## config.mk

```make
export PLATFORM = ihp-sg13g2
export DESIGN_NAME = int2float_arbiter
export DESIGN_NICKNAME = d
export VERILOG_FILES = /design/src/rtl/int2float_arbiter.sv
export SDC_FILE = /design/constraint.sdc
export NUM_CORES = 1
export LEC_CHECK = 0
export BUFFER_PORTS_ARGS = -buffer_cell sg13g2_buf_2
export CORE_MARGIN = 22
export CORE_UTILIZATION = 51
export CTS_CLUSTER_SIZE = 7
export DETAILED_ROUTE_END_ITERATION = 8
export PLACE_DENSITY = 0.82
export SLEW_MARGIN = 20
export SYNTH_ARGS = -nofsm -noshare
export SYNTH_HDL_FRONTEND = slang
export SYNTH_SLANG_ARGS = --single-unit
```

## constraint.sdc

```tcl
create_clock -name clk -period 1.6 [get_ports clk]
set_input_delay 0.32 -clock clk [delete_from_list [all_inputs] [get_ports clk]]
set_output_delay 0.32 -clock clk [all_outputs]
set_load 0.01 [all_outputs]
```

## src/rtl/int2float_arbiter.sv

```systemverilog
// Round-robin front end for one shared int-to-float converter.
// A registered operand stage feeds the converter; a result register applies backpressure.
module int2float_arbiter #(
  parameter int NREQ = 4,
  parameter int IDW  = 2
) (
  input  logic              clk,
  input  logic              rst,
  input  logic [NREQ-1:0]   req_valid,
  input  logic [11*NREQ-1:0] req_data,
  output logic [NREQ-1:0]   req_ready,
  output logic [10:0]       conv_in,
  input  logic [6:0]        conv_out,
  output logic              out_valid,
  input  logic              out_ready,
  output logic [6:0]        out_data,
  output logic [IDW-1:0]    out_id,
  output logic              busy,
  output logic [15:0]       done_count
);

  localparam logic [IDW:0] NREQ_W = (IDW+1)'(NREQ);

  logic [IDW-1:0] ptr_q, ptr_d;
  logic           s1_valid_q, s1_valid_d;
  logic [10:0]    s1_data_q, s1_data_d;
  logic [IDW-1:0] s1_id_q, s1_id_d;
  logic           out_valid_q, out_valid_d;
  logic [6:0]     out_data_q, out_data_d;
  logic [IDW-1:0] out_id_q, out_id_d;
  logic [15:0]    done_q, done_d;

  logic [10:0]    ops [NREQ];
  logic [IDW:0]   scan;
  logic [IDW:0]   nxt;
  logic           hit;
  logic [IDW-1:0] gidx;
  logic           s2_free, s1_free;
  logic           adv, grant, hs;

  for (genvar g = 0; g < NREQ; g++) begin : g_ops
    assign ops[g] = req_data[11*g +: 11];
  end

  assign s2_free = !out_valid_q | out_ready;
  assign s1_free = !s1_valid_q | s2_free;
  assign adv     = s1_valid_q & s2_free;
  assign hs      = out_valid_q & out_ready;
  assign grant   = hit & s1_free & !rst;

  // First valid requester at or after ptr, wrapping at NREQ.
  always_comb begin
    hit  = 1'b0;
    gidx = '0;
    scan = '0;
    for (int k = 0; k < NREQ; k++) begin
      scan = {1'b0, ptr_q} + (IDW+1)'(k);
      if (scan >= NREQ_W) scan = scan - NREQ_W;
      if (!hit && req_valid[scan[IDW-1:0]]) begin
        hit  = 1'b1;
        gidx = scan[IDW-1:0];
      end
    end
  end

  always_comb begin
    nxt = {1'b0, gidx} + (IDW+1)'(1);
    if (nxt >= NREQ_W) nxt = '0;
  end

  always_comb begin
    req_ready = '0;
    if (grant) req_ready[gidx] = 1'b1;
  end

  always_comb begin
    ptr_d       = ptr_q;
    s1_valid_d  = s1_valid_q;
    s1_data_d   = s1_data_q;
    s1_id_d     = s1_id_q;
    out_valid_d = out_valid_q;
    out_data_d  = out_data_q;
    out_id_d    = out_id_q;
    done_d      = done_q;
    if (grant) begin
      s1_valid_d = 1'b1;
      s1_data_d  = ops[gidx];
      s1_id_d    = gidx;
      ptr_d      = nxt[IDW-1:0];
    end else if (adv) begin
      s1_valid_d = 1'b0;
    end
    if (adv) begin
      out_valid_d = 1'b1;
      out_data_d  = conv_out;
      out_id_d    = s1_id_q;
    end else if (hs) begin
      out_valid_d = 1'b0;
    end
    if (hs) done_d = done_q + 16'd1;
  end

  always_ff @(posedge clk) begin
    if (rst) begin
      ptr_q       <= '0;
      s1_valid_q  <= 1'b0;
      s1_data_q   <= '0;
      s1_id_q     <= '0;
      out_valid_q <= 1'b0;
      out_data_q  <= '0;
      out_id_q    <= '0;
      done_q      <= '0;
    end else begin
      ptr_q       <= ptr_d;
      s1_valid_q  <= s1_valid_d;
      s1_data_q   <= s1_data_d;
      s1_id_q     <= s1_id_d;
      out_valid_q <= out_valid_d;
      out_data_q  <= out_data_d;
      out_id_q    <= out_id_d;
      done_q      <= done_d;
    end
  end

  assign conv_in    = s1_data_q;
  assign out_valid  = out_valid_q;
  assign out_data   = out_data_q;
  assign out_id     = out_id_q;
  assign busy       = s1_valid_q | out_valid_q;
  assign done_count = done_q;

endmodule

```

==> results of run 1 <==
-- layer usage --
metal   track usage (%)  up-vias  wire [um]
Metal1                -     1343          -
Metal2             19.6     1071       5590
Metal3             11.3       47       4460
Metal4                0        0        289
Metal5                0        -          0
-- power by group through the flow --
stage                     sequential [mW]  combinational [mW]  clock [mW]
after global placement               1.55               0.355           0
after detailed placement             1.55               0.358           0
after floorplan                      1.55               0.191           0
final                                1.53               0.363       0.449
after global routing                 1.53               0.401       0.509
after CTS                            1.53               0.360       0.464
-- cell usage in the layout (no fill, tap or decap), drive strengths merged --
| cell | n |
|---|---|
| nand4 | 5 |
| or3 | 1 |
| and2 | 5 |
| a221oi | 14 |
| a21o | 1 |
| and3 | 11 |
| nand2b | 5 |
| nand2 | 40 |
| nor3 | 4 |
| nand3b | 13 |
| nor2 | 21 |
| or4 | 1 |
| o21ai | 22 |
| xor2 | 8 |
| dfrbpq | 42 |
| nor4 | 2 |
| inv | 28 |
| nand3 | 16 |
| or2 | 1 |
| xnor2 | 9 |
| a22oi | 2 |
| buf | 139 |
| a21oi | 27 |
| tiehi | 42 |
| nor2b | 6 |
-- area by class of cell --
class	count	share of cell area, %
Timing Repair Buffer	130	19.4
Clock inverter	6	0.552
Tie cell	42	5.15
Inverter	22	2.02
Multi-Input combinational cell	214	35.9
Sequential cell	42	34.8
Clock buffer	9	2.21
-- cell families (layout without fill, tap and decap cells) --
logic type	after synthesis	after routing	share of synthesized area, %
buf+inv	43	167	6.17
simple gates	131	131	26.8
xor+xnor	17	17	5.52
compound gates	66	66	15.3
flops	42	42	46.1
other cells	1	42	0.162
-- worst max-delay path by stage --
stage                    to  slack [ns]          from  depth (start not counted)
2_1_floorplan  req_ready[1]        0.14           rst                          6
3_3_place_gp     conv_in[6]        0.17  req_valid[0]                          8
3_5_place_dp     conv_in[6]        0.10  req_valid[0]                          8
4_1_cts        req_ready[1]        0.09      ptr_q[0]                          5
5_1_grt        req_ready[1]        0.03      ptr_q[0]                          5
6_report       req_ready[1]        0.12      ptr_q[0]                          5
-- metrics by stage --
stage | util (%) | area, um2 | power [mW] | cells
after floorplan | - | 4760 | 1.74 | 341
after global placement | 68.0 | 5750 | 1.90 | 449
after detailed placement | 68.0 | 5750 | 1.91 | 449
after CTS | 70.0 | 5910 | 2.35 | 464
after global routing | 70.1 | 5920 | 2.44 | 465
final | 70.1 | 5920 | 2.34 | 465
-- what timing repair did --
item / in CTS / in global routing
setup buffers: 0 / 1
gates resized for setup: 0 / 1
endpoints found under the setup margin: 0 / 1
-- flip-flops by register name, indices dropped and copies added, names as in the netlist --
name        count
conv_in        11
done_count     16
out_data        7
out_id          2
out_valid       1
ptr_q           2
s1_id_q         2
s1_valid_q      1
-- worst max-delay path: cells and delay by family (launching register included) --
kind                   cells  cell delay (ns)
buffers and inverters      1             0.11
DFF                        1             0.23
and+or+nand+nor            3             0.38
AOI/OAI and AO/OA          1             0.23
==> results.sh, run 1 <==
export IMPL_status="complete, no violations"
export IMPL_yosysTopAreaCellShare_pct=46.1
export IMPL_switching_share_pct=19.6
export IMPL_r2r_start="ptr_q[0]"
export IMPL_cell_internal_pwr_mw=1.88
export IMPL_crit_chain="nand2b_1 -> nand3_1 -> a221oi_1 -> nor2b_1 -> buf_2"
export IMPL_power_density_nw_per_um2=396
export IMPL_yosysWarningCount=1
export IMPL_num_vias=2461
export IMPL_critPathMaxStageDelay_ns=0.23
export IMPL_startpoint_type="flip-flop"
export IMPL_cts_path_max_buffers=2
export IMPL_drtPass1Iterations=4
export IMPL_dieWidth_um=138
export IMPL_clock_skew_ns=0.00554
export IMPL_netlist_area_um2=4470
export IMPL_vdd_ir_drop_worst_mv=1.85
export IMPL_p_comb_share_pct=15.5
export IMPL_grt_max_degree=9
export IMPL_hold_viol_final=0
export IMPL_min_period_ns=1.48
export IMPL_max_cap_viol_count=0
export IMPL_whs_endpoint="out_data[4]"
export IMPL_wire_per_inst_um=22.2
export IMPL_viasPerCell=5.29
export IMPL_grt_setup_unrepaired="no"
export IMPL_core_um2=8450
export IMPL_worstSetupPathType="flip-flop to output port"
export IMPL_critical_path_endpoint_type="output port"
export IMPL_grt_overflow_total=0
export IMPL_cts_buffers=9
export IMPL_reg2reg_slack_ns=0.19
export IMPL_slew_violations=0
export IMPL_ys_flop_type="dfrbpq_1"
export IMPL_leakage_nw=181
export IMPL_synthTopCellsByArea="dfrbpq_1, nand2_1, a21oi_1"
export IMPL_regArea_um2=2060
export IMPL_antenna_cells=0
export IMPL_finalWeightedCongestion=0.560
export IMPL_drv_fanout=0
export IMPL_worstHoldStart="conv_out[4]"
export IMPL_syn_inst=300
export IMPL_hold_buffers=0
export IMPL_setup_ws_ns=0.115
export IMPL_synthTopCellsByCount="dfrbpq_1, nand2_1, a21oi_1, inv_1, o21ai_1"
export IMPL_clkPwrFrac_pct=19.2
export IMPL_grt_pass1_wl_mm=16.0
export IMPL_fmax_mhz=673
export IMPL_r2r_end="conv_in[8]"
export IMPL_finalCritPeriodShare_pct=92.8
export IMPL_synth_cell_types=27
export IMPL_drive_gt1_share_pct=24.7
export IMPL_tns_ns=0
export IMPL_postSynthAreaPerCell_um2=14.9
export IMPL_track_usage_pct=7.45
export IMPL_grt_pass1_vias=2531
export IMPL_taps=0
export IMPL_worst_pin_slew_ns=0.307
export IMPL_worstPathRequired_ns=1.28
export IMPL_antenna_found_initial=0
export IMPL_netlist_top_cell_by_area="dfrbpq_1"
export IMPL_fill_cells=462
export IMPL_power_switching_mw=0.460
export IMPL_drt_drc_violations_left=0
export IMPL_nNetsFinal=519
export IMPL_worst_r2r_cell_count=8
export IMPL_cts_root_buffer="buf_4"
export IMPL_setup_viol=0
export IMPL_clk_pin_slew_ns=0.04
export IMPL_pre_cts_ws_ns=0.104
export IMPL_drt_first_iter_violations=106
export IMPL_yosysMostFrequentCell="dfrbpq_1"
export IMPL_area_growth_pct=32.5
export IMPL_min_path_type="input port to flip-flop"
export IMPL_cp_arrival_ns=1.16
export IMPL_start_util_pct=52.9
export IMPL_drt_wl_total_mm=10.3
export IMPL_insertion_delay_ns=0.23
export IMPL_yosysSeqAreaShare_pct=46.1
export IMPL_hold_path_cell_count=3
export IMPL_multiInputGateArea_um2=2130
export IMPL_ios=100
export IMPL_portBuffers=99
export IMPL_clock_sinks=42
export IMPL_hpwl_mm=8.61
export IMPL_fp_dieH_um=138
export IMPL_placement_rows=24
export IMPL_worstPathMaxFanout=7
export IMPL_pwr_share_seq_pct=65.3
export IMPL_synth_seq_cells=42
export IMPL_cts_tree="built"
export IMPL_cpMaxStageDelayCell="dfrbpq_2"
export IMPL_ctsHtreeMaxLevel=3
export IMPL_slew_limit_headroom_pct=87.8
export IMPL_dieArea_um2=18900
export IMPL_ant_nets=0
export IMPL_hold_slack_ns=0.266
Note: power is estimated with default switching activity, not from simulation.
==> run 2: changes to the inputs <==
--- a/config.mk
+++ b/config.mk
@@ -8,8 +8,10 @@
 export BUFFER_PORTS_ARGS = -buffer_cell sg13g2_buf_2
 export CORE_MARGIN = 22
 export CORE_UTILIZATION = 51
+export CTS_BUF_LIST = sg13g2_buf_16
 export CTS_CLUSTER_SIZE = 7
 export DETAILED_ROUTE_END_ITERATION = 8
+export GPL_ROUTABILITY_DRIVEN = 0
 export PLACE_DENSITY = 0.82
 export SLEW_MARGIN = 20
 export SYNTH_ARGS = -nofsm -noshare
==> results.sh, run 2 (synthesized netlist as in run 1, its figures left out) <==
export IMPL_status="complete, no violations"
export IMPL_min_period_ns=1.46
export IMPL_final_common_cell="buf_2"
export IMPL_setup_ws_ns=0.142
export IMPL_cts_path_max_buffers=2
export IMPL_ant_nets=0
export IMPL_largest_register_ff_count=16
export IMPL_drv_fanout=0
export IMPL_grtUsagemetal4_pct=0
export IMPL_insertion_delay_ns=0.16
export IMPL_core_um2=8450
export IMPL_pwr_share_seq_pct=50.3
export IMPL_worstPathMaxFanout=7
export IMPL_area_growth_pct=38.5
export IMPL_tns_ns=0
export IMPL_clk_pin_slew_ns=0.02
export IMPL_drt_wl_total_mm=10.4
export IMPL_final_cell_area_um2=6190
export IMPL_startpoint_type="input port"
export IMPL_antenna_cells=0
export IMPL_fp_dieH_um=138
export IMPL_cts_tree="built"
export IMPL_grt_pass1_wl_mm=16.1
export IMPL_max_cap_viol_count=0
export IMPL_grt_setup_unrepaired="no"
export IMPL_grt_overflow_total=0
export IMPL_worst_pin_slew_ns=0.310
export IMPL_critical_path_endpoint_type="output port"
export IMPL_cts_resized=0
export IMPL_cts_root_buffer="buf_16"
export IMPL_slew_limit_headroom_pct=87.6
export IMPL_cts_buffers=9
export IMPL_use_metal2_pct=19.8
export IMPL_cts_setup_buffers=0
export IMPL_power_switching_mw=0.556
export IMPL_start_util_pct=52.9
export IMPL_worstPathRequired_ns=1.28
export IMPL_postLayoutCoreUtil_pct=73.3
export IMPL_drive_gt1_share_pct=24.6
export IMPL_antenna_found_initial=0
export IMPL_drt_drc_violations_left=0
export IMPL_ctsHtreeMaxLevel=3
export IMPL_leakage_nw=175
export IMPL_clock_sinks=42
export IMPL_drt_first_iter_violations=97
export IMPL_ios=100
export IMPL_switching_share_pct=18.2
export IMPL_cpMaxStageDelayCell="a221oi_1"
export IMPL_dieWidth_um=138
export IMPL_crit_buf_inv=2
export IMPL_hold_viol_final=0
export IMPL_drtPass1Iterations=4
export IMPL_slew_violations=0
export IMPL_dieArea_um2=18900
export IMPL_use_metal3_pct=11.5
export IMPL_setup_viol=0
export IMPL_wire_per_inst_um=22.5
export IMPL_grt_max_degree=9
export IMPL_clkPwrFrac_pct=37.8
export IMPL_num_vias=2466
export IMPL_pre_cts_ws_ns=0.104
export IMPL_portBuffers=99
export IMPL_taps=0
export IMPL_final_cell_mix="buf_2, dfrbpq_1, tiehi"
export IMPL_cp_arrival_ns=1.14
export IMPL_power_density_nw_per_um2=494
export IMPL_crit_family="simple AND/OR/NAND/NOR gates"
export IMPL_global_route_peak_usage_layer="Metal2"
export IMPL_nNetsFinal=518
export IMPL_track_usage_pct=7.57
export IMPL_fmax_mhz=686
export IMPL_viasPerCell=5.31
export IMPL_cell_internal_pwr_mw=2.50
export IMPL_critPathMaxStageDelay_ns=0.20
export IMPL_clock_skew_ns=0.00288
export IMPL_dpl_instance_area_um2=5750
export IMPL_hold_slack_ns=0.296
export IMPL_hold_buffers=0
export IMPL_crit_chain="buf_2 -> nor2b_1 -> or3_1 -> a221oi_1 -> nor2b_1 -> buf_2"
export IMPL_min_path_type="flip-flop to flip-flop"
export IMPL_hpwl_mm=8.61
export IMPL_placement_rows=24
export IMPL_worstSetupPathType="input port to output port"
export IMPL_vdd_ir_drop_worst_mv=2.77
export IMPL_finalCritPeriodShare_pct=91.1
export IMPL_grt_pass1_vias=2551
export IMPL_p_comb_share_pct=11.9
[run 2: cell types whose count changed in the layout (fill, tap and decap cells not counted), sizes merged]
cell and change:
buf -1
[run 2: area by class of cell]
class / count / area, um2
clock buffer: 9 / 408
timing repair buffer: 129 / 1140
sequential: 42 / 2060
tie: 42 / 305
fill: 434 / 2260
multi-input combinational: 214 / 2130
inverter: 22 / 120
clock inverter: 6 / 32.7
[run 2: worst register-to-register path, delay by kind of cell, from the launching register on]
kind            cells  stage delay (ns)
simple gates        3             0.30
flops               1             0.25
compound gates      2             0.31
buf+inv             2             0.36
[run 2: path summary, 6_finish.rpt]
kind                     start           end  slack [ns]  depth (start not counted)
setup / recovery  req_valid[0]  req_ready[1]        0.14                          6
hold / removal     out_data[3]   out_data[3]        0.30                          2
setup reg to reg      ptr_q[0]    conv_in[8]        0.24                          7
hold reg to reg    out_data[3]   out_data[3]        0.30                          2
[run 2: per-layer routing]
| metal | up-vias | routed length [um] | part of all wire, % |
|---|---|---|---|
| Metal1 | 1346 | - | - |
| Metal2 | 1077 | 5750 | 55 |
| Metal3 | 43 | 4490 | 43 |
| Metal4 | 0 | 190 | 1.8 |
| Metal5 | - | 0 | 0 |
[run 2: stage by stage]
| stage | std cells | power (mW) |
|---|---|---|
| after detailed placement | 449 | 1.91 |
| final | 464 | 3.06 |
| after global routing | 464 | 3.16 |
| after global placement | 449 | 1.90 |
| after CTS | 464 | 3.07 |
| after floorplan | 341 | 1.74 |
[run 2: power by group through the flow]
stage	combinational (mW)	sequential, mW	clock [mW]
finish	0.363	1.54	1.15
global route	0.401	1.54	1.21
CTS	0.360	1.54	1.17
detailed placement	0.358	1.55	0
global placement	0.355	1.55	0
floorplan	0.191	1.55	0
==> run 3: changes to the inputs <==
--- a/config.mk
+++ b/config.mk
@@ -13,6 +13,7 @@
 export DETAILED_ROUTE_END_ITERATION = 8
 export GPL_ROUTABILITY_DRIVEN = 0
 export PLACE_DENSITY = 0.82
+export RECOVER_POWER = 50
 export SLEW_MARGIN = 20
 export SYNTH_ARGS = -nofsm -noshare
 export SYNTH_HDL_FRONTEND = slang
==> results.sh, run 3 (synthesized netlist as in run 1, its figures left out) <==
export IMPL_drt_drc_violations_left=0
export IMPL_area_growth_pct=37.0
export IMPL_power_density_nw_per_um2=497
export IMPL_cp_arrival_ns=1.14
export IMPL_clock_skew_ns=0.00242
export IMPL_grt_max_degree=9
export IMPL_hold_viol_final=0
export IMPL_num_vias=2460
export IMPL_final_cell_mix="buf_2, buf_1, dfrbpq_1, tiehi, nand2_1"
export IMPL_hpwl_mm=8.61
export IMPL_crit_start="req_valid[0]"
export IMPL_drv_fanout=0
export IMPL_p_total_mw=3.04
export IMPL_fp_dieH_um=138
export IMPL_worstPathMaxFanout=7
export IMPL_fmax_mhz=686
export IMPL_insertion_delay_ns=0.16
export IMPL_dieWidth_um=138
export IMPL_largest_register_ff_count=16
export IMPL_max_cap_viol_count=0
export IMPL_drt_wl_total_mm=10.4
export IMPL_clock_sinks=42
export IMPL_cts_setup_buffers=0
export IMPL_cts_tree="built"
export IMPL_critical_path_endpoint_type="output port"
export IMPL_ant_nets=0
export IMPL_placement_rows=24
export IMPL_setup_viol=0
export IMPL_cts_root_buffer="buf_16"
export IMPL_clk_pin_slew_ns=0.02
export IMPL_worstHoldStart="out_data[3]"
export IMPL_portBuffers=99
export IMPL_ios=100
export IMPL_worstPathRequired_ns=1.28
export IMPL_finalNonFillerCells=464
export IMPL_drive_gt1_share_pct=16.2
export IMPL_track_usage_pct=7.57
export IMPL_ctsHtreeMaxLevel=3
export IMPL_antenna_cells=0
export IMPL_core_um2=8450
export IMPL_grt_overflow_total=0
export IMPL_slew_violations=0
export IMPL_grt_pass1_wl_mm=16.1
export IMPL_fill_cells=456
export IMPL_tns_ns=0
export IMPL_cts_buffers=9
export IMPL_grt_pass1_vias=2551
export IMPL_drt_first_iter_violations=122
export IMPL_finalCritPeriodShare_pct=91.1
export IMPL_drtPass1Iterations=4
export IMPL_hold_buffers=0
export IMPL_cts_resized=0
export IMPL_leakage_nw=173
export IMPL_grt_setup_unrepaired="no"
export IMPL_viasPerCell=5.30
export IMPL_slew_limit_headroom_pct=87.6
export IMPL_post_place_cells=449
export IMPL_antenna_found_initial=0
export IMPL_dieArea_um2=18900
export IMPL_cts_path_max_buffers=2
export IMPL_wire_per_inst_um=22.3
export IMPL_startpoint_type="input port"
export IMPL_taps=0
export IMPL_vdd_ir_drop_worst_mv=3.49
export IMPL_r2r_start="ptr_q[0]"
export IMPL_min_period_ns=1.46
export IMPL_worstSetupPathType="input port to output port"
export IMPL_min_path_type="flip-flop to flip-flop"
export IMPL_status="complete, no violations"
export IMPL_nNetsFinal=518
export IMPL_start_util_pct=52.9
export IMPL_worst_pin_slew_ns=0.311
## run 3: through the flow
step	util, %	worst slack, ns	instance area (um2)	hold WS, ns
detailed placement	68.0	0.104	5750	0.292
global placement	68.0	0.168	5750	0.286
floorplan	-	0.145	4760	0.274
global route	72.4	0.0695	6120	0.315
CTS	73.3	0.158	6190	0.300
finish	72.4	0.142	6120	0.294
## run 3: where the power goes
group          switching, mW  internal [mW]
clock network          0.327          0.827
logic                  0.200          0.152
registers             0.0286           1.51
## run 3: worst max-delay path, stage by stage
cell and delay [ns]:
buf_2 0.09, nor2b_1 0.09, or3_1 0.17, a221oi_1 0.20
nor2b_1 0.16, buf_2 0.11
## run 3: final cells by class
type                       count  area (um2)  area share [%]
timing repair buffer         129        1070            17.5
multi-input combinational    214        2130            34.8
sequential                    42        2060            33.6
inverter                      22         120            1.96
clock buffer                   9         408            6.67
clock inverter                 6        32.7           0.534
tie                           42         305            4.98
## run 3: routing by layer
layer	wire length [um]	part of all wire, %	up-vias	track usage [%]
Metal1	-	-	1348	-
Metal2	5720	55	1067	19.8
Metal3	4430	43	45	11.5
Metal4	218	2.1	0	0
Metal5	0	0	-	0
## run 3: path summary, 6_finish.rpt
kind	to	slack [ns]	cells past startpoint
hold / removal	out_data[3]	0.29	2
hold reg to reg	out_data[3]	0.29	2
setup reg to reg	conv_in[8]	0.23	7
setup / recovery	req_ready[1]	0.14	6
